<file path="src/rtl/fetch_stage_pkg.sv">
// Shared types for the fetch stage: instruction/address widths, the PC step,
// the fetch FSM state encoding and a PC alignment helper.
// Optional feature macro used by importers: FETCH_PERF_EN (performance counters).
package fetch_stage_pkg;

    localparam int unsigned INSN_WIDTH      = 32;
    localparam int unsigned INSN_ADDR_WIDTH = 32;
    localparam logic [INSN_ADDR_WIDTH-1:0] PC_STEP = 32'd4;

    typedef logic [INSN_WIDTH-1:0]      InsnPath;
    typedef logic [INSN_ADDR_WIDTH-1:0] InsnAddrPath;

    typedef enum logic [0:0] {
        StBoot,
        StRun
    } fetch_state_e;

    // Word-align an address by clearing its byte offset bits.
    function automatic InsnAddrPath align_pc(input InsnAddrPath pc);
        return {pc[INSN_ADDR_WIDTH-1:2], 2'b00};
    endfunction

endpackage

</file>
<file path="src/rtl/fetch_perf_ctr.sv">
// Fetch performance counters (instantiated only when FETCH_PERF_EN is defined).
// Ports:
//   clk_i          clock, rising edge
//   rst_i          synchronous active-high reset, clears both counters
//   run_i          fetch FSM is in RUN
//   valid_i        insn_valid from the fetch stage
//   stall_i        decode stall
//   fetch_cnt_o    number of handoffs (valid and not stalled), wraps at 2^32
//   bubble_cnt_o   RUN cycles with no valid instruction or with a stall, wraps at 2^32
module fetch_perf_ctr (
    input  logic        clk_i,
    input  logic        rst_i,
    input  logic        run_i,
    input  logic        valid_i,
    input  logic        stall_i,
    output logic [31:0] fetch_cnt_o,
    output logic [31:0] bubble_cnt_o
);

    logic [31:0] fetch_cnt_q, fetch_cnt_d;
    logic [31:0] bubble_cnt_q, bubble_cnt_d;

    always_comb begin
        fetch_cnt_d  = fetch_cnt_q;
        bubble_cnt_d = bubble_cnt_q;
        if (valid_i && !stall_i) begin
            fetch_cnt_d = fetch_cnt_q + 32'd1;
        end
        if (run_i && (!valid_i || stall_i)) begin
            bubble_cnt_d = bubble_cnt_q + 32'd1;
        end
    end

    always_ff @(posedge clk_i) begin
        if (rst_i) begin
            fetch_cnt_q  <= '0;
            bubble_cnt_q <= '0;
        end else begin
            fetch_cnt_q  <= fetch_cnt_d;
            bubble_cnt_q <= bubble_cnt_d;
        end
    end

    assign fetch_cnt_o  = fetch_cnt_q;
    assign bubble_cnt_o = bubble_cnt_q;

endmodule

</file>
<file path="src/rtl/fetch_stage.sv">
// Instruction fetch stage with a one-cycle-latency instruction memory.
// The memory latches imem_addr at each rising edge and returns the data in the
// following cycle, so req_pc (what was latched) is the address of imem_insn.
// Optional feature: define FETCH_PERF_EN to add fetch_cnt / bubble_cnt outputs.
// Ports:
//   clk, rst             clock; synchronous active-high reset
//   imem_addr            next address for instruction memory
//   imem_insn            instruction memory read data
//   stall                decode cannot accept this cycle
//   redirect/redirect_pc taken branch/jump and its target
//   insn_out/pc_out      instruction and its address to decode
//   insn_valid           insn_out/pc_out are meaningful
//   misalign_err         sticky: a redirect target had non-zero bits [1:0]
//   fetch_cnt/bubble_cnt (FETCH_PERF_EN only) handoff and bubble counters
module fetch_stage
    import fetch_stage_pkg::*;
#(
    parameter InsnAddrPath RESET_PC = 32'h0000_0000
) (
    input  logic        clk,
    input  logic        rst,
    output InsnAddrPath imem_addr,
    input  InsnPath     imem_insn,
    input  logic        stall,
    input  logic        redirect,
    input  InsnAddrPath redirect_pc,
    output InsnPath     insn_out,
    output InsnAddrPath pc_out,
    output logic        insn_valid,
    output logic        misalign_err
`ifdef FETCH_PERF_EN
    ,
    output logic [31:0] fetch_cnt,
    output logic [31:0] bubble_cnt
`endif
);

    fetch_state_e state_q, state_d;
    InsnAddrPath  req_pc_q, req_pc_d;
    logic         misalign_q, misalign_d;

    always_comb begin
        state_d    = state_q;
        misalign_d = misalign_q;
        imem_addr  = RESET_PC;
        insn_valid = 1'b0;
        if (!rst) begin
            case (state_q)
                StBoot: begin
                    state_d = StRun;
                end
                StRun: begin
                    if (redirect) begin
                        // Current instruction is wrong-path; fetch the target instead.
                        imem_addr = align_pc(redirect_pc);
                        if (redirect_pc[1:0] != 2'b00) begin
                            misalign_d = 1'b1;
                        end
                    end else if (stall) begin
                        // Re-read the same word so insn_out holds steady.
                        imem_addr  = req_pc_q;
                        insn_valid = 1'b1;
                    end else begin
                        imem_addr  = req_pc_q + PC_STEP;
                        insn_valid = 1'b1;
                    end
                end
                default: begin
                    state_d = StBoot;
                end
            endcase
        end
    end

    // Memory latches imem_addr at the edge, so that becomes the next req_pc.
    assign req_pc_d = imem_addr;

    always_ff @(posedge clk) begin
        if (rst) begin
            state_q    <= StBoot;
            req_pc_q   <= RESET_PC;
            misalign_q <= 1'b0;
        end else begin
            state_q    <= state_d;
            req_pc_q   <= req_pc_d;
            misalign_q <= misalign_d;
        end
    end

    assign pc_out       = req_pc_q;
    assign insn_out     = imem_insn;
    assign misalign_err = misalign_q;

`ifdef FETCH_PERF_EN
    fetch_perf_ctr u_perf_ctr (
        .clk_i        (clk),
        .rst_i        (rst),
        .run_i        (state_q == StRun),
        .valid_i      (insn_valid),
        .stall_i      (stall),
        .fetch_cnt_o  (fetch_cnt),
        .bubble_cnt_o (bubble_cnt)
    );
`endif

endmodule

</file>
<file path="config.mk">
export PLATFORM = asap7
export DESIGN_NAME = fetch_stage
export DESIGN_NICKNAME = d
export VERILOG_FILES = /design/src/rtl/fetch_stage_pkg.sv /design/src/rtl/fetch_perf_ctr.sv /design/src/rtl/fetch_stage.sv
export SDC_FILE = /design/constraint.sdc
export NUM_CORES = 1
export LEC_CHECK = 0
export ABC_AREA = 1
export BUFFER_PORTS_ARGS = -buffer_cell BUFx4_ASAP7_75t_R
export CORE_ASPECT_RATIO = 1.75
export CORE_MARGIN = 2.5
export CORE_UTILIZATION = 49
export CORNER = BC
export DETAILED_ROUTE_END_ITERATION = 10
export PLACE_DENSITY = 0.85
export SLEW_MARGIN = 0
export SYNTH_ARGS = -nofsm -noshare
export SYNTH_HDL_FRONTEND = slang
export SYNTH_SLANG_ARGS = --single-unit
</file>
<file path="constraint.sdc">
# times in ps, capacitances in fF
create_clock -name clk -period 470 [get_ports clk]
set_input_delay 47 -clock clk [delete_from_list [all_inputs] [get_ports clk]]
set_output_delay 47 -clock clk [all_outputs]
set_load 1 [all_outputs]
</file>
<file path="asap7_excerpts/config.mk">
# Excerpt of asap7/config.mk
# A value set with ?= is a default, which the design's own settings replace.
export DONT_USE_CELLS          = *x1p*_ASAP7* *xp*_ASAP7*
export DONT_USE_CELLS          += SDF* ICG*
export PLACE_DENSITY ?= 0.60
export MIN_ROUTING_LAYER       ?= M2
export MIN_CLK_ROUTING_LAYER   ?= M4
export MAX_ROUTING_LAYER       ?= M7
</file>
<file path="asap7_excerpts/tech.lef">
# Excerpt of asap7/lef/asap7_tech_1x_201209.lef
LAYER M2
  TYPE ROUTING ;
  DIRECTION HORIZONTAL ;
  WIDTH 0.018 ;
  PITCH 0.045 0.036 ;
END M2
LAYER M3
  TYPE ROUTING ;
  DIRECTION VERTICAL ;
  PITCH 0.036 ;
  WIDTH 0.018 ;
END M3
LAYER M4
  TYPE ROUTING ;
  DIRECTION HORIZONTAL ;
  PITCH 0.048 ;
  WIDTH 0.024 ;
END M4
LAYER M5
  TYPE ROUTING ;
  DIRECTION VERTICAL ;
  PITCH 0.048 ;
  WIDTH 0.024 ;
END M5
LAYER M6
  TYPE ROUTING ;
  DIRECTION HORIZONTAL ;
  PITCH 0.064 ;
  WIDTH 0.032 ;
END M6
LAYER M7
  TYPE ROUTING ;
  DIRECTION VERTICAL ;
  PITCH 0.064 ;
  WIDTH 0.032 ;
  TYPE ROUTING ;
  DIRECTION VERTICAL ;
END M7
# Excerpt of asap7/lef/asap7sc7p5t_28_R_1x_220121a.lef
SITE asap7sc7p5t
  CLASS CORE ;
  SIZE 0.054 BY 0.270 ;
END asap7sc7p5t
</file>
<file path="asap7_excerpts/setRC.tcl">
# Excerpt of asap7/setRC.tcl
# Resistance in kohm and capacitance in fF, per um of wire. Final timing uses extracted values instead.
set_layer_rc -layer M2 -resistance 4.62311E-02 -capacitance 1.84542E-01
set_layer_rc -layer M3 -resistance 3.63251E-02 -capacitance 1.53955E-01
set_layer_rc -layer M4 -resistance 2.03083E-02 -capacitance 1.89434E-01
set_layer_rc -layer M5 -resistance 1.93005E-02 -capacitance 1.71593E-01
set_layer_rc -layer M6 -resistance 1.18619E-02 -capacitance 1.76146E-01
set_layer_rc -layer M7 -resistance 1.25311E-02 -capacitance 1.47030E-01
set_wire_rc -signal -resistance 3.23151E-02 -capacitance 1.73323E-01
set_wire_rc -clock -resistance 5.13971E-02 -capacitance 1.44549E-01
</file>
<file path="asap7_excerpts/cells.lib">
/* An excerpt, not the whole library; the values are those that the flow read. Cells: for some kinds
   of gate, the type with the most instances after synthesis of the first run. Some cells of the
   worst setup path after layout of the first run are included. Delay tables are given for some arcs
   of that path, cut to the rows and columns near its slews and loads. Of an arc's conditions, only
   those that set its delay on the path are kept. Further tables are examples, with their first few
   index points only. All files have the units and conditions of the first. Other cells, attributes
   and tables are omitted. */
/* asap7/lib/NLDM/asap7sc7p5t_AO_RVT_FF_nldm_211120.lib.gz */
library (asap7sc7p5t_AO_RVT_FF_nldm_211120) {
  delay_model : table_lookup;
  capacitive_load_unit (1,ff);
  leakage_power_unit : "1pW";
  time_unit : "1ps";
  voltage_unit : "1V";
  nom_temperature : 0;
  nom_voltage : 0.77;
  operating_conditions (PVT_0P77V_0C) {
    process : 1;
    temperature : 0;
    voltage : 0.77;
  }
  lu_table_template (delay_template_7x7_x1) {
    variable_1 : input_net_transition;
    variable_2 : total_output_net_capacitance;
  }
  cell (AOI21x1_ASAP7_75t_R) {
    area : 0.11664;
    pin (Y) {
      direction : output;
      function : "(!A1 * !B) + (!A2 * !B)";
      timing () {
        related_pin : "B";
        timing_sense : negative_unate;
        timing_type : combinational;
        when : "(A1 * !A2)";
        cell_rise (delay_template_7x7_x1) {
          index_1 ("40, 80");
          index_2 ("2.88, 5.76");
          values ( \
            "23.0963, 31.6689", \
            "29.9133, 41.2563" \
          );
        }
      }
    }
    pin (A1) {
      direction : input;
      capacitance : 1.23979;
    }
    pin (A2) {
      direction : input;
      capacitance : 1.08977;
    }
    pin (B) {
      direction : input;
      capacitance : 1.24162;
    }
  }
}
/* asap7/lib/NLDM/asap7sc7p5t_INVBUF_RVT_FF_nldm_220122.lib.gz */
library (asap7sc7p5t_INVBUF_RVT_FF_nldm_211120) {
  lu_table_template (delay_template_7x7_x1) {
    variable_1 : input_net_transition;
    variable_2 : total_output_net_capacitance;
  }
  power_lut_template (power_template_7x7_x1) {
    variable_1 : input_transition_time;
    variable_2 : total_output_net_capacitance;
  }
  cell (BUFx2_ASAP7_75t_R) {
    area : 0.0729;
    leakage_power () {
      value : 86.9786;
    }
    pin (Y) {
      direction : output;
      function : "A";
      internal_power () {
        related_pin : "A";
        rise_power (power_template_7x7_x1) {
          index_1 ("5, 10, 20");
          index_2 ("1.44, 2.88, 5.76");
          values ( \
            "0.225307, 0.235589, 0.246502", \
            "0.218563, 0.227516, 0.237905", \
            "0.212837, 0.219092, 0.224657" \
          );
        }
      }
    }
    pin (A) {
      direction : input;
      capacitance : 0.577042;
    }
  }
  cell (BUFx3_ASAP7_75t_R) {
    area : 0.08748;
    pin (Y) {
      direction : output;
      function : "A";
      timing () {
        related_pin : "A";
        timing_sense : positive_unate;
        timing_type : combinational;
        cell_rise (delay_template_7x7_x1) {
          index_1 ("5, 10");
          index_2 ("23.04, 46.08, 92.16");
          values ( \
            "31.7658, 52.1587, 92.8633", \
            "33.2555, 53.6453, 94.3518" \
          );
        }
      }
    }
    pin (A) {
      direction : input;
      capacitance : 0.693513;
    }
  }
  cell (INVx1_ASAP7_75t_R) {
    area : 0.04374;
    leakage_power () {
      value : 32.6162;
    }
    pin (Y) {
      direction : output;
      function : "!A";
      timing () {
        related_pin : "A";
        timing_sense : negative_unate;
        timing_type : combinational;
        cell_rise (delay_template_7x7_x1) {
          index_1 ("5, 10, 20");
          index_2 ("1.44, 2.88");
          values ( \
            "7.10554, 10.9386", \
            "8.77241, 12.5882", \
            "11.5546, 16.0743" \
          );
        }
      }
    }
    pin (A) {
      direction : input;
      capacitance : 0.683716;
    }
  }
}
/* asap7/lib/NLDM/asap7sc7p5t_OA_RVT_FF_nldm_211120.lib.gz */
library (asap7sc7p5t_OA_RVT_FF_nldm_211120) {
  lu_table_template (delay_template_7x7_x1) {
    variable_1 : input_net_transition;
    variable_2 : total_output_net_capacitance;
  }
  cell (OAI21x1_ASAP7_75t_R) {
    area : 0.11664;
    pin (Y) {
      direction : output;
      function : "(!A1 * !A2) + (!B)";
      timing () {
        related_pin : "A1";
        timing_sense : negative_unate;
        timing_type : combinational;
        cell_rise (delay_template_7x7_x1) {
          index_1 ("20, 40, 80");
          index_2 ("0.72, 1.44");
          values ( \
            "11.6419, 13.9745", \
            "15.0582, 18.0923", \
            "19.9028, 23.8258" \
          );
        }
      }
    }
    pin (A1) {
      direction : input;
      capacitance : 1.23921;
    }
    pin (A2) {
      direction : input;
      capacitance : 1.07892;
    }
    pin (B) {
      direction : input;
      capacitance : 1.37889;
    }
  }
}
/* asap7/lib/NLDM/asap7sc7p5t_SIMPLE_RVT_FF_nldm_211120.lib.gz */
library (asap7sc7p5t_SIMPLE_RVT_FF_nldm_250407) {
  lu_table_template (delay_template_7x7) {
    variable_1 : input_net_transition;
    variable_2 : total_output_net_capacitance;
  }
  power_lut_template (power_template_7x7) {
    variable_1 : input_transition_time;
    variable_2 : total_output_net_capacitance;
  }
  cell (AND3x1_ASAP7_75t_R) {
    area : 0.08748;
    pin (Y) {
      direction : output;
      function : "(A * B * C)";
      timing () {
        related_pin : "A";
        timing_sense : positive_unate;
        timing_type : combinational;
        cell_rise (delay_template_7x7) {
          index_1 ("10, 20");
          index_2 ("0.72, 1.44");
          values ( \
            "17.3127, 19.9042", \
            "19.8466, 22.4517" \
          );
        }
      }
    }
    pin (A) {
      direction : input;
      capacitance : 0.653322;
    }
    pin (B) {
      direction : input;
      capacitance : 0.612447;
    }
    pin (C) {
      direction : input;
      capacitance : 0.645417;
    }
  }
  cell (NAND2x1_ASAP7_75t_R) {
    area : 0.08748;
    cell_leakage_power : 73.0228;
    leakage_power () {
      value : 73.0228;
    }
    pin (Y) {
      direction : output;
      function : "(!A) + (!B)";
      internal_power () {
        related_pin : "B";
        rise_power (power_template_7x7) {
          index_1 ("5, 10, 20");
          index_2 ("0.72, 1.44, 2.88");
          values ( \
            "0.258992, 0.283162, 0.305277", \
            "0.236216, 0.257186, 0.281577", \
            "0.228164, 0.240709, 0.257539" \
          );
        }
      }
    }
    pin (A) {
      direction : input;
      capacitance : 1.07898;
    }
    pin (B) {
      direction : input;
      capacitance : 1.08055;
    }
  }
  cell (NOR2x1_ASAP7_75t_R) {
    area : 0.08748;
    pin (Y) {
      direction : output;
      function : "(!A * !B)";
      timing () {
        related_pin : "B";
        timing_sense : negative_unate;
        timing_type : combinational;
        cell_fall (delay_template_7x7) {
          index_1 ("20, 40");
          index_2 ("1.44, 2.88, 5.76");
          values ( \
            "11.4265, 15.6103, 22.5113", \
            "14.5169, 20.0074, 28.5541" \
          );
        }
      }
    }
    pin (A) {
      direction : input;
      capacitance : 1.08944;
    }
    pin (B) {
      direction : input;
      capacitance : 1.10419;
    }
  }
}
/* asap7/lib/NLDM/asap7sc7p5t_SEQ_RVT_FF_nldm_220123.lib */
library (asap7sc7p5t_SEQ_RVT_FF_nldm_220123) {
  lu_table_template (delay_template_7x7) {
    variable_1 : input_net_transition;
    variable_2 : total_output_net_capacitance;
  }
  cell (DFFHQNx1_ASAP7_75t_R) {
    area : 0.2916;
    pin (QN) {
      direction : output;
      function : "IQN";
      timing () {
        related_pin : "CLK";
        timing_sense : non_unate;
        timing_type : rising_edge;
        cell_fall (delay_template_7x7) {
          index_1 ("5, 10, 20, 40");
          index_2 ("0.72, 1.44, 2.88");
          values ( \
            "32.221, 35.789, 41.5655", \
            "33.746, 37.3171, 43.095", \
            "36.461, 40.0331, 45.8049", \
            "40.3932, 43.9543, 49.7248" \
          );
        }
      }
    }
    pin (CLK) {
      direction : input;
      capacitance : 0.52201;
    }
    pin (D) {
      direction : input;
      capacitance : 0.62135;
    }
    ff (IQN,IQNN) {
      clocked_on : "CLK";
      next_state : "!D";
    }
  }
}
</file>
; Cells and area after synthesis of the first run, for the excerpt's cell types
[synth_cell_usage]
columns = lib_cell, n, total_area_um2
row1 = NAND2x1, 47, 4.112
row2 = INVx1, 47, 2.056
row3 = BUFx2, 38, 2.770
row4 = NOR2x1, 37, 3.237
row5 = OAI21x1, 36, 4.199
row6 = DFFHQNx1, 34, 9.914
row7 = AND3x1, 13, 1.137
row8 = AOI21x1, 7, 0.816
row9 = types not in the excerpt (17), 92, 11.270
row10 = all cells, 351, 39.512

; Worst setup path after layout of the first run, arc by arc
; Loads are pin plus wire capacitance. Wire resistance can move a delay away from a plain table lookup.
[layout_path_start]
kind = register to output
launch_clock_arrival_ps = 42.0
[layout_arcs]
columns = lib_cell, pins, edge_in_out, wire_delay_in_ps, in_slew_ps, fanout, load_cap_fF, arc_delay_ps
row1 = DFFHQNx1, CLK->QN, rise->fall, 0.0, 16.4, 2, 1.86, 40.7
row2 = INVx1, A->Y, fall->rise, 0.1, 19.9, 2, 1.45, 11.5
row3 = AND3x1, A->Y, rise->rise, 0.1, 13.9, 1, 0.74, 18.4
row4 = BUFx3, A->Y, rise->rise, 0.1, 9.2, 35, 31.50, 36.9
row5 = INVx3, A->Y, rise->fall, 6.1, 73.7, 13, 17.34, 31.2
row6 = AOI21x1, B->Y, fall->rise, 5.6, 52.9, 4, 3.94, 28.7
row7 = NOR2x1, B->Y, rise->fall, 0.3, 37.5, 2, 2.68, 18.6
row8 = OAI21x1, A1->Y, fall->rise, 0.3, 22.5, 1, 0.64, 11.8
row9 = BUFx4, A->Y, rise->rise, 0.0, 13.6, 1, 1.36, 19.2
[layout_path_end]
arrival_time_ps = 271.7
t_required_ps = 423.0
slack_ps = 151.3

==> results of run 1 <==
==> flip-flops by register name, summed over array words and instances (netlist names) <==
| signal | count |
|---|---|
| pc_out | 32 |
| misalign_err | 1 |
| state_q | 1 |
==> Yosys cell counts (all sizes together) <==
| library cell | n |
|---|---|
| AO32 | 14 |
| NOR3 | 6 |
| BUF | 40 |
| OA21 | 3 |
| NOR2 | 46 |
| NAND3 | 3 |
| AO21 | 15 |
| OAI22 | 4 |
| DFFHQN | 34 |
| AND2 | 11 |
| XOR2 | 6 |
| AOI21 | 7 |
| OAI21 | 36 |
| OR4 | 1 |
| INV | 53 |
| NAND2 | 55 |
| AO22 | 4 |
| AND3 | 13 |
==> layer usage <==
layer  track usage [%]  vias to the layer above  part of all wire, %
M5                3.16                       10                  8.2
M4                4.89                      127                   14
M1                   -                     1239                    -
M7                   0                        -                    0
M2                8.88                     1507                   25
M3                14.7                      182                   52
M6               0.125                        0                0.096
==> how the worst min path moves through the flow <==
stage                     depth (start not counted)        end  slack (ps)
after global routing                              2    state_q          15
after detailed placement                          2  pc_out[0]          45
final                                             2    state_q          17
after global placement                            2  pc_out[0]          44
after floorplan                                   1    state_q          44
after CTS                                         2    state_q          16
==> cells by family after synthesis <==
kind of cell              share of synthesized area, %
buffers and inverters                             14.0
xor gates and xnor gates                          2.44
AOI/OAI and AO/OA                                 23.7
DFF                                               25.1
and+or+nand+nor                                   34.8
==> final cells by class <==
cell class / instances / area (µm²)
clock buffer: 6 / 0.627
clock inverter: 1 / 0.0729
fill: 433 / 28.2
inverter: 53 / 2.46
multi-input combinational: 224 / 24.1
sequential: 34 / 9.91
tap: 86 / 2.51
timing repair buffer: 103 / 10.5
==> through the flow <==
stage                     instance area, µm²  cells
after global placement                  49.4    500
after global routing                    50.1    507
after floorplan                         39.5    351
final                                   50.1    507
after detailed placement                49.4    500
after CTS                               50.1    507
==> where the power goes <==
part	switching, W	internal [W]	leakage, nW	total, W
Sequential	0.00000481	0.000113	5.56	0.000118
Clock	0.0000383	0.0000317	0.516	0.0000700
Combinational	0.0000226	0.0000284	24.7	0.0000511
==> results.sh, run 1 <==
export IMPL_drive_gt1_share_pct=36.8
export IMPL_synth_area_per_cell_um2=0.113
export IMPL_ff2ff_setup_slack_ps=249
export IMPL_clockBufferDepth=2
export IMPL_clock_sinks=34
export IMPL_fp_coreArea_um2=78.4
export IMPL_cap_violations=0
export IMPL_status="complete, no violations"
export IMPL_crit_buf_inv=4
export IMPL_start_util_pct=50.4
export IMPL_critPathCaptureType="output port"
export IMPL_critical_path_class="register to output port"
export IMPL_cts_setup_buffers=0
export IMPL_wl_um=1040
export IMPL_cts_tree="done"
export IMPL_hpwl_um=919
export IMPL_drv_slew=0
export IMPL_nets=489
export IMPL_crit_path_top_delay_cell="DFFHQNx1"
export IMPL_drc=0
export IMPL_firstDrtPassIters=4
export IMPL_synth_largest_area_cell="DFFHQNx1"
export IMPL_cp_data_required_time_ps=423
export IMPL_hold_path_class="primary input to register"
export IMPL_cts_hold_buffers=0
export IMPL_power_leakage_nw=30.8
export IMPL_cts_repair_resized=0
export IMPL_wl_m3_um=544
export IMPL_clock_root_buffer="BUFx4"
export IMPL_hold_viol=0
export IMPL_finalCriticalPeriod_ps=319
export IMPL_mostFrequentLayoutCell="BUFx4"
export IMPL_setup_slack_ps=151
export IMPL_gp_congestion=0.546
export IMPL_drt_iter0_drc=72
export IMPL_critPathLaunch="state_q"
export IMPL_setup_viol=0
export IMPL_antenna_left=0
export IMPL_ys_types=25
export IMPL_cp_start_kind="register"
export IMPL_die_x_um=11.8
export IMPL_yosysWarnings=1
export IMPL_syn_inst=351
export IMPL_max_stage_delay_ps=41
export IMPL_dp_slack_ps=176
export IMPL_syn_nets=419
export IMPL_post_route_util_pct=64.0
export IMPL_r2r_start="state_q"
export IMPL_endpoint="imem_addr[16]"
export IMPL_path_clk_slew_ps=16
export IMPL_clkLatencyLatePin_ps=42
export IMPL_r2r_worst_path_cells=7
export IMPL_max_freq_mhz=3140
export IMPL_relSlewSlack_pct=76.3
export IMPL_placementRows=43
export IMPL_min_period_over_period_pct=67.8
export IMPL_vias_per_cell=6.05
export IMPL_cp_num_cells=8
export IMPL_track_usage_pct=6.52
export IMPL_wl_per_cell_um=2.06
export IMPL_pin_count=166
export IMPL_grt_max_degree=36
export IMPL_diodes=0
export IMPL_routed_via_count=3065
export IMPL_h_tree_depth=2
export IMPL_rsz0062_at_grt="no"
export IMPL_ys_ff_latch=34
export IMPL_netlist_top_cells_area="DFFHQNx1, OAI21x1, NAND2x1"
export IMPL_die_area_um2=199
export IMPL_crit_arrival_ps=272
export IMPL_tns_ps=0
export IMPL_crit_fanout=35
export IMPL_worst_slew_pin_slew_ps=75.7
export IMPL_power_density_mw_per_mm2=4770
export IMPL_wl_m4_um=146
export IMPL_portBuffers=101
export IMPL_ir_drop_v=0.00201
export IMPL_cp_top_family="buffers and inverters"
export IMPL_grt_pass1_wl_um=1600
export IMPL_final_cell_mix="BUFx4, INVx1, NAND2x1"
export IMPL_die_y_um=16.9
export IMPL_grt_ovfl_total=0
export IMPL_synth_top_cell_area_share_pct=25.1
export IMPL_grt_pass1_vias=3169
export IMPL_path_cells="INVx1 -> AND3x1 -> BUFx3 -> INVx3 -> AOI21x1 -> NOR2x1 -> OAI21x1 -> BUFx4"
export IMPL_skew_ps=2.70
export IMPL_r2r_end="pc_out[16]"
export IMPL_cts_buffers=5
export IMPL_fin_worst_hold_slack_ps=16.6
export IMPL_netlist_area_um2=39.5
export IMPL_ys_seq_area_share_pct=25.1
export IMPL_area_growth_pct=26.9
export IMPL_hold_path_startpoint="rst"
export IMPL_p_total_w=0.000239
export IMPL_wl_m2_um=263
No activity file was read; power rests on OpenSTA's default activity.
==> run 2: changes to the inputs <==
--- a/config.mk
+++ b/config.mk
@@ -5,14 +5,14 @@
 export SDC_FILE = /design/constraint.sdc
 export NUM_CORES = 1
 export LEC_CHECK = 0
-export ABC_AREA = 1
+export ABC_AREA = 0
 export BUFFER_PORTS_ARGS = -buffer_cell BUFx4_ASAP7_75t_R
 export CORE_ASPECT_RATIO = 1.75
 export CORE_MARGIN = 2.5
-export CORE_UTILIZATION = 49
+export CORE_UTILIZATION = 44
 export CORNER = BC
 export DETAILED_ROUTE_END_ITERATION = 10
-export PLACE_DENSITY = 0.85
+export PLACE_DENSITY = 0.83
 export SLEW_MARGIN = 0
 export SYNTH_ARGS = -nofsm -noshare
 export SYNTH_HDL_FRONTEND = slang
==> constraint.sdc (replaced) <==
# times in ps, capacitances in fF
create_clock -name clk -period 295 [get_ports clk]
set_input_delay 29.5 -clock clk [delete_from_list [all_inputs] [get_ports clk]]
set_output_delay 29.5 -clock clk [all_outputs]
set_load 1 [all_outputs]
==> run 2 against run 1 <==
Compared with the run above: synthesized cell count fell by 25%; via count fell by 7.1%; total power increased by 53%; utilization decreased by 2.2 points; critical endpoint is now imem_addr[17]; hold slack got worse by 11 ps; final cell count down 18%; worst setup slack got worse by 140 ps; clock-buffer cell count unchanged; clock power up 53%; sequential power is 59% higher; clock skew fell by 0.46 ps; first-iteration DRC count up 46%; critical path type unchanged.
==> results.sh, run 2 <==
export IMPL_drt_iter0_drc=105
export IMPL_synth_top_cell_area_share_pct=32.2
export IMPL_hold_viol=0
export IMPL_synth_async_reset_ratio_pct=0
export IMPL_nets=404
export IMPL_hold_path_startpoint="redirect_pc[14]"
export IMPL_drv_slew=0
export IMPL_diodes=0
export IMPL_antenna_left=0
export IMPL_p_comb_share_pct=19.3
export IMPL_power_density_mw_per_mm2=8750
export IMPL_wl_um=926
export IMPL_switchingPower_w=0.0000919
export IMPL_rsz0062_at_grt="no"
export IMPL_path_clk_slew_ps=16
export IMPL_placementRows=40
export IMPL_synth_largest_area_cell="DFFHQNx1"
export IMPL_pin_count=166
export IMPL_routed_via_count=2846
export IMPL_drive_gt1_share_pct=45.4
export IMPL_fp_coreArea_um2=67.7
export IMPL_h_tree_depth=2
export IMPL_clkLatencyLatePin_ps=41
export IMPL_synth_area_per_cell_um2=0.117
export IMPL_worst_slew_pin_slew_ps=106
export IMPL_drc=0
export IMPL_ys_types=23
export IMPL_crit_fanout=4
export IMPL_ys_seq_area_share_pct=32.2
export IMPL_clock_sinks=34
export IMPL_ys_ff_latch=34
export IMPL_status="complete, no violations"
export IMPL_grt_pass1_wl_um=1380
export IMPL_clock_root_buffer="BUFx4"
export IMPL_path_cells="OR5x1 -> OR4x2 -> OR4x2 -> XNOR2x1 -> AO22x2 -> BUFx4"
export IMPL_r2r_end="pc_out[25]"
export IMPL_min_period_over_period_pct=97.8
export IMPL_clockBufferDepth=2
export IMPL_syn_nets=330
export IMPL_crit_buf_inv=1
export IMPL_min_to="pc_out[14]"
export IMPL_finalCriticalPeriod_ps=289
export IMPL_wl_per_cell_um=2.23
export IMPL_power_leakage_nw=27.7
export IMPL_max_stage_delay_ps=47
export IMPL_seq_power_share_pct=51.3
export IMPL_mostFrequentLayoutCell="BUFx4"
export IMPL_r2r_start="pc_out[2]"
export IMPL_area_growth_pct=35.8
export IMPL_setup_viol=0
export IMPL_hold_path_class="primary input to register"
export IMPL_crit_arrival_ps=259
export IMPL_syn_inst=262
export IMPL_die_x_um=11.3
export IMPL_largest_reg_flops=32
export IMPL_ff2ff_setup_slack_ps=91
export IMPL_die_area_um2=182
export IMPL_track_usage_pct=6.05
export IMPL_die_y_um=16.1
export IMPL_cap_violations=0
export IMPL_cts_buffers=5
export IMPL_grt_ovfl_total=0
export IMPL_vias_per_cell=6.86
export IMPL_critPathCaptureType="output port"
export IMPL_yosysWarnings=1
export IMPL_grt_max_degree=66
export IMPL_grt_pass1_vias=2665
export IMPL_power_frac_clock_pct=29.4
export IMPL_portBuffers=101
export IMPL_cp_common_cell="OR4x2"
export IMPL_gp_congestion=0.534
export IMPL_final_cell_mix="BUFx4, AO32x1, INVx1"
export IMPL_start_util_pct=45.5
export IMPL_post_route_util_pct=61.8
export IMPL_hpwl_um=751
export IMPL_cp_data_required_time_ps=266
export IMPL_ys_flop_type="DFFHQNx1"
export IMPL_cp_start_kind="register"
export IMPL_internal_power_w=0.000274
export IMPL_netlist_top_cells_area="DFFHQNx1, AO32x1, BUFx2"
export IMPL_cp_top_family="simple AND/OR/NAND/NOR gates"
export IMPL_ys_top_cells_by_count="AO32x1, BUFx2, INVx1"
export IMPL_ir_drop_v=0.00260
export IMPL_skew_ps=2.24
export IMPL_max_freq_mhz=3470
export IMPL_cts_tree="done"
export IMPL_netlist_area_um2=30.8
export IMPL_crit_path_top_delay_cell="DFFHQNx2"
export IMPL_firstDrtPassIters=4
export IMPL_tns_ps=0
export IMPL_relSlewSlack_pct=66.7
export IMPL_whs_path_depth=2
export IMPL_r2r_worst_path_cells=5
export IMPL_critical_path_class="register to output port"
export IMPL_swShare_pct=25.1
==> run 2: cell types whose count changed in the layout (fill, tap and decap cells not counted), moves of 11 or more <==
cell     delta
AND3x1     -11
AO21x1     -15
AO32x1     +32
INVx1      -11
NAND2x1    -30
NOR2x1     -37
OAI21x1    -30
OR2x2      +12
OR3x1      +12
OR4x1      +15
==> run 2: worst max-delay path by stage <==
stage,to,cells past startpoint,startpoint,slack [ps]
2_1_floorplan,imem_addr[17],5,pc_out[4],60
3_3_place_gp,imem_addr[17],7,stall,32
3_5_place_dp,imem_addr[17],6,pc_out[2],30
4_1_cts,imem_addr[17],6,pc_out[3],-0.8
5_1_grt,imem_addr[31],6,pc_out[2],0.1
6_report,imem_addr[17],6,pc_out[3],6
==> run 2: kinds of logic (layout without fill, tap and decap cells) <==
logic type | after synthesis | after routing | share of synthesized area, %
buffers and inverters | 84 | 157 | 16.8
AO/OA/AOI/OAI | 68 | 68 | 26.5
XOR/XNOR | 7 | 7 | 3.74
AND/OR/NAND/NOR | 69 | 69 | 20.8
flip-flops | 34 | 34 | 32.2
==> run 2: layout make-up <==
| cell class | count | area (µm²) |
|---|---|---|
| clock buffer | 6 | 0.627 |
| fill | 376 | 25.9 |
| inverter | 36 | 1.57 |
| multi-input combinational | 144 | 15.7 |
| sequential | 34 | 9.94 |
| tap | 80 | 2.33 |
| timing repair buffer | 115 | 11.6 |
==> run 2: per-stage QoR <==
step	cells	cell area [µm²]	hold slack, ps	total power, W	setup WS, ps
after CTS	409	41.2	4.96	0.000365	-0.764
after global routing	415	41.8	4.30	0.000374	0.148
after floorplan	262	30.8	27.3	0.000233	60.1
after global placement	398	40.2	44.7	0.000262	32.0
final	415	41.8	5.26	0.000366	6.47
after detailed placement	398	40.2	44.9	0.000262	29.5
==> run 2: layer usage <==
| metal | wire length [µm] | global-route usage (%) | share of wire [%] |
|---|---|---|---|
| M2 | 250 | 9.10 | 27 |
| M3 | 431 | 11.8 | 47 |
| M4 | 153 | 4.98 | 17 |
| M5 | 89 | 4.09 | 9.6 |
| M6 | 0 | 0.0687 | 0 |
| M7 | 0 | 0 | 0 |
==> run 2: power groups by stage <==
stage	clock, W	sequential [W]	combinational (W)
2_1_floorplan	0	0.000192	0.0000402
3_3_place_gp	0	0.000194	0.0000679
3_5_place_dp	0	0.000194	0.0000684
4_1_cts	0.000107	0.000188	0.0000700
5_1_grt	0.000112	0.000188	0.0000740
6_report	0.000107	0.000188	0.0000706
==> run 2: timing repair <==
item                       4_1_cts  5_1_grt
hold buffers                     1        0
pin swaps                        3        7
hold endpoints to repair         1        0
setup endpoints to repair        8        5
setup buffers                    4        6
resized for setup                3        2
==> run 3: changes to the inputs <==
--- a/config.mk
+++ b/config.mk
@@ -7,7 +7,6 @@
 export LEC_CHECK = 0
 export ABC_AREA = 0
 export BUFFER_PORTS_ARGS = -buffer_cell BUFx4_ASAP7_75t_R
-export CORE_ASPECT_RATIO = 1.75
 export CORE_MARGIN = 2.5
 export CORE_UTILIZATION = 44
 export CORNER = BC
==> run 3 against run 2 <==
Compared with the run above: sequential power hardly changed; maximum frequency hardly changed; clock skew is 0.99 ps higher; first-iteration DRC count is 4.8% lower; final cell count is 4.3% lower; utilization is 0.60 points lower; clock power hardly changed; total power hardly changed; die area is 1.8% lower; combinational power is 1% higher; via count is 0.14% higher; register-to-register slack better by 2 ps; critical path type unchanged; critical endpoint unchanged.
==> results.sh, run 3 (synthesis gave the netlist of run 2 again) <==
export IMPL_pin_count=166
export IMPL_critical_path_class="register to output port"
export IMPL_nets=404
export IMPL_cap_violations=0
export IMPL_clock_root_buffer="BUFx2"
export IMPL_swShare_pct=25.8
export IMPL_worst_slew_pin_slew_ps=96.5
export IMPL_placementRows=30
export IMPL_drv_slew=0
export IMPL_path_cells="OR4x1 -> OR4x2 -> OR4x2 -> XNOR2x1 -> AO22x2 -> BUFx4"
export IMPL_hold_viol=0
export IMPL_p_comb_share_pct=19.5
export IMPL_wl_per_cell_um=2.33
export IMPL_die_area_um2=179
export IMPL_power_density_mw_per_mm2=8880
export IMPL_cp_data_required_time_ps=266
export IMPL_cp_start_kind="register"
export IMPL_dp_cells=381
export IMPL_die_x_um=13.4
export IMPL_min_period_over_period_pct=97.8
export IMPL_cp_common_cell="OR4x2"
export IMPL_final_cell_mix="BUFx4, AO32x1, INVx1"
export IMPL_firstDrtPassIters=4
export IMPL_seq_power_share_pct=50.8
export IMPL_largest_reg_flops=32
export IMPL_rsz0062_at_grt="no"
export IMPL_power_leakage_nw=27.4
export IMPL_relSlewSlack_pct=69.8
export IMPL_die_y_um=13.4
export IMPL_r2r_worst_path_cells=5
export IMPL_ir_drop_v=0.00221
export IMPL_grt_ovfl_total=0
export IMPL_antenna_left=0
export IMPL_diodes=0
export IMPL_grt_max_degree=61
export IMPL_crit_arrival_ps=259
export IMPL_gp_congestion=0.549
export IMPL_fin_worst_hold_slack_ps=6.39
export IMPL_drc=0
export IMPL_clock_sinks=34
export IMPL_stdcell_count=397
export IMPL_vias_per_cell=7.18
export IMPL_start_util_pct=45.7
export IMPL_path_clk_slew_ps=25
export IMPL_r2r_end="pc_out[18]"
export IMPL_mostFrequentLayoutCell="BUFx4"
export IMPL_tns_ps=0
export IMPL_skew_ps=3.23
export IMPL_crit_path_top_delay_cell="DFFHQNx1"
export IMPL_max_freq_mhz=3470
export IMPL_min_to="pc_out[22]"
export IMPL_final_area_um2=41.2
export IMPL_internal_power_w=0.000271
export IMPL_max_stage_delay_ps=48
export IMPL_dpl_instance_area_um2=39.8
export IMPL_whs_path_depth=2
export IMPL_hpwl_um=758
export IMPL_post_route_util_pct=61.2
export IMPL_fp_coreArea_um2=67.4
export IMPL_switchingPower_w=0.0000944
export IMPL_clkLatencyLatePin_ps=39
export IMPL_clockBufferDepth=2
export IMPL_track_usage_pct=6.02
export IMPL_drive_gt1_share_pct=45.4
export IMPL_r2r_start="pc_out[11]"
export IMPL_critPathCaptureType="output port"
export IMPL_routed_via_count=2850
export IMPL_hold_path_startpoint="redirect_pc[22]"
export IMPL_grt_pass1_vias=2636
export IMPL_cts_tree="done"
export IMPL_grt_pass1_wl_um=1360
export IMPL_hold_path_class="primary input to register"
export IMPL_nFillCells=410
export IMPL_wl_um=924
export IMPL_status="complete, no violations"
export IMPL_setup_viol=0
export IMPL_crit_fanout=6
export IMPL_power_frac_clock_pct=29.7
export IMPL_h_tree_depth=2
export IMPL_ff2ff_setup_slack_ps=93
export IMPL_finalCriticalPeriod_ps=288
export IMPL_cts_buffers=5
export IMPL_drt_iter0_drc=100
export IMPL_portBuffers=101
export IMPL_area_growth_pct=33.9
[run 3: final cells by class]
cell class                 count  area (µm²)  share of cell area (%)
timing repair buffer         115        11.5                    27.9
clock buffer                   8       0.714                    1.73
inverter                      36        1.57                    3.82
sequential                    34        9.93                    24.1
multi-input combinational    144        15.7                    38.2
tap                           60        1.75                    4.24
[run 3: worst max path at each step]
stage	cells past startpoint	from	endpoint
5_1_grt	6	pc_out[11]	imem_addr[17]
2_1_floorplan	5	pc_out[4]	imem_addr[17]
4_1_cts	6	pc_out[10]	imem_addr[17]
3_3_place_gp	7	stall	imem_addr[17]
3_5_place_dp	7	stall	imem_addr[17]
6_report	6	pc_out[11]	imem_addr[17]
[run 3: worst max-delay path: cells and delay by family (launching register included)]
family,cells,cell delay (ps)
AND/OR/NAND/NOR,3,113
flip-flops,1,48
XOR/XNOR,1,20
AO/OA/AOI/OAI,1,19
buffers and inverters,1,19
[run 3: per-stage QoR]
stage | setup WS, ps | total power [W]
floorplan | 60.1 | 0.000233
global placement | 32.5 | 0.000262
detailed placement | 29.0 | 0.000263
CTS | 4.04 | 0.000367
global route | 0.0519 | 0.000377
finish | 6.62 | 0.000366
[run 3: repair_timing]
item	CTS	global route
endpoints found under the setup margin	7	2
hold buffers	0	1
hold endpoints to repair	0	1
pin swaps	1	1
setup buffers	4	3
resized for setup	2	1
[run 3: per-layer routing]
metal	vias up	global-route usage, %	routed length, µm
M2	1426	9.89	266
M3	220	10.3	371
M6	0	0.205	1
M7	-	0	0
M5	12	2.99	80
M1	1079	-	-
M4	113	6.81	205
[run 3: power groups by stage]
stage | clock, W | sequential, W | combinational, W
floorplan | 0 | 0.000192 | 0.0000402
global placement | 0 | 0.000193 | 0.0000693
detailed placement | 0 | 0.000193 | 0.0000697
CTS | 0.000110 | 0.000186 | 0.0000712
global route | 0.000116 | 0.000186 | 0.0000748
finish | 0.000109 | 0.000186 | 0.0000713
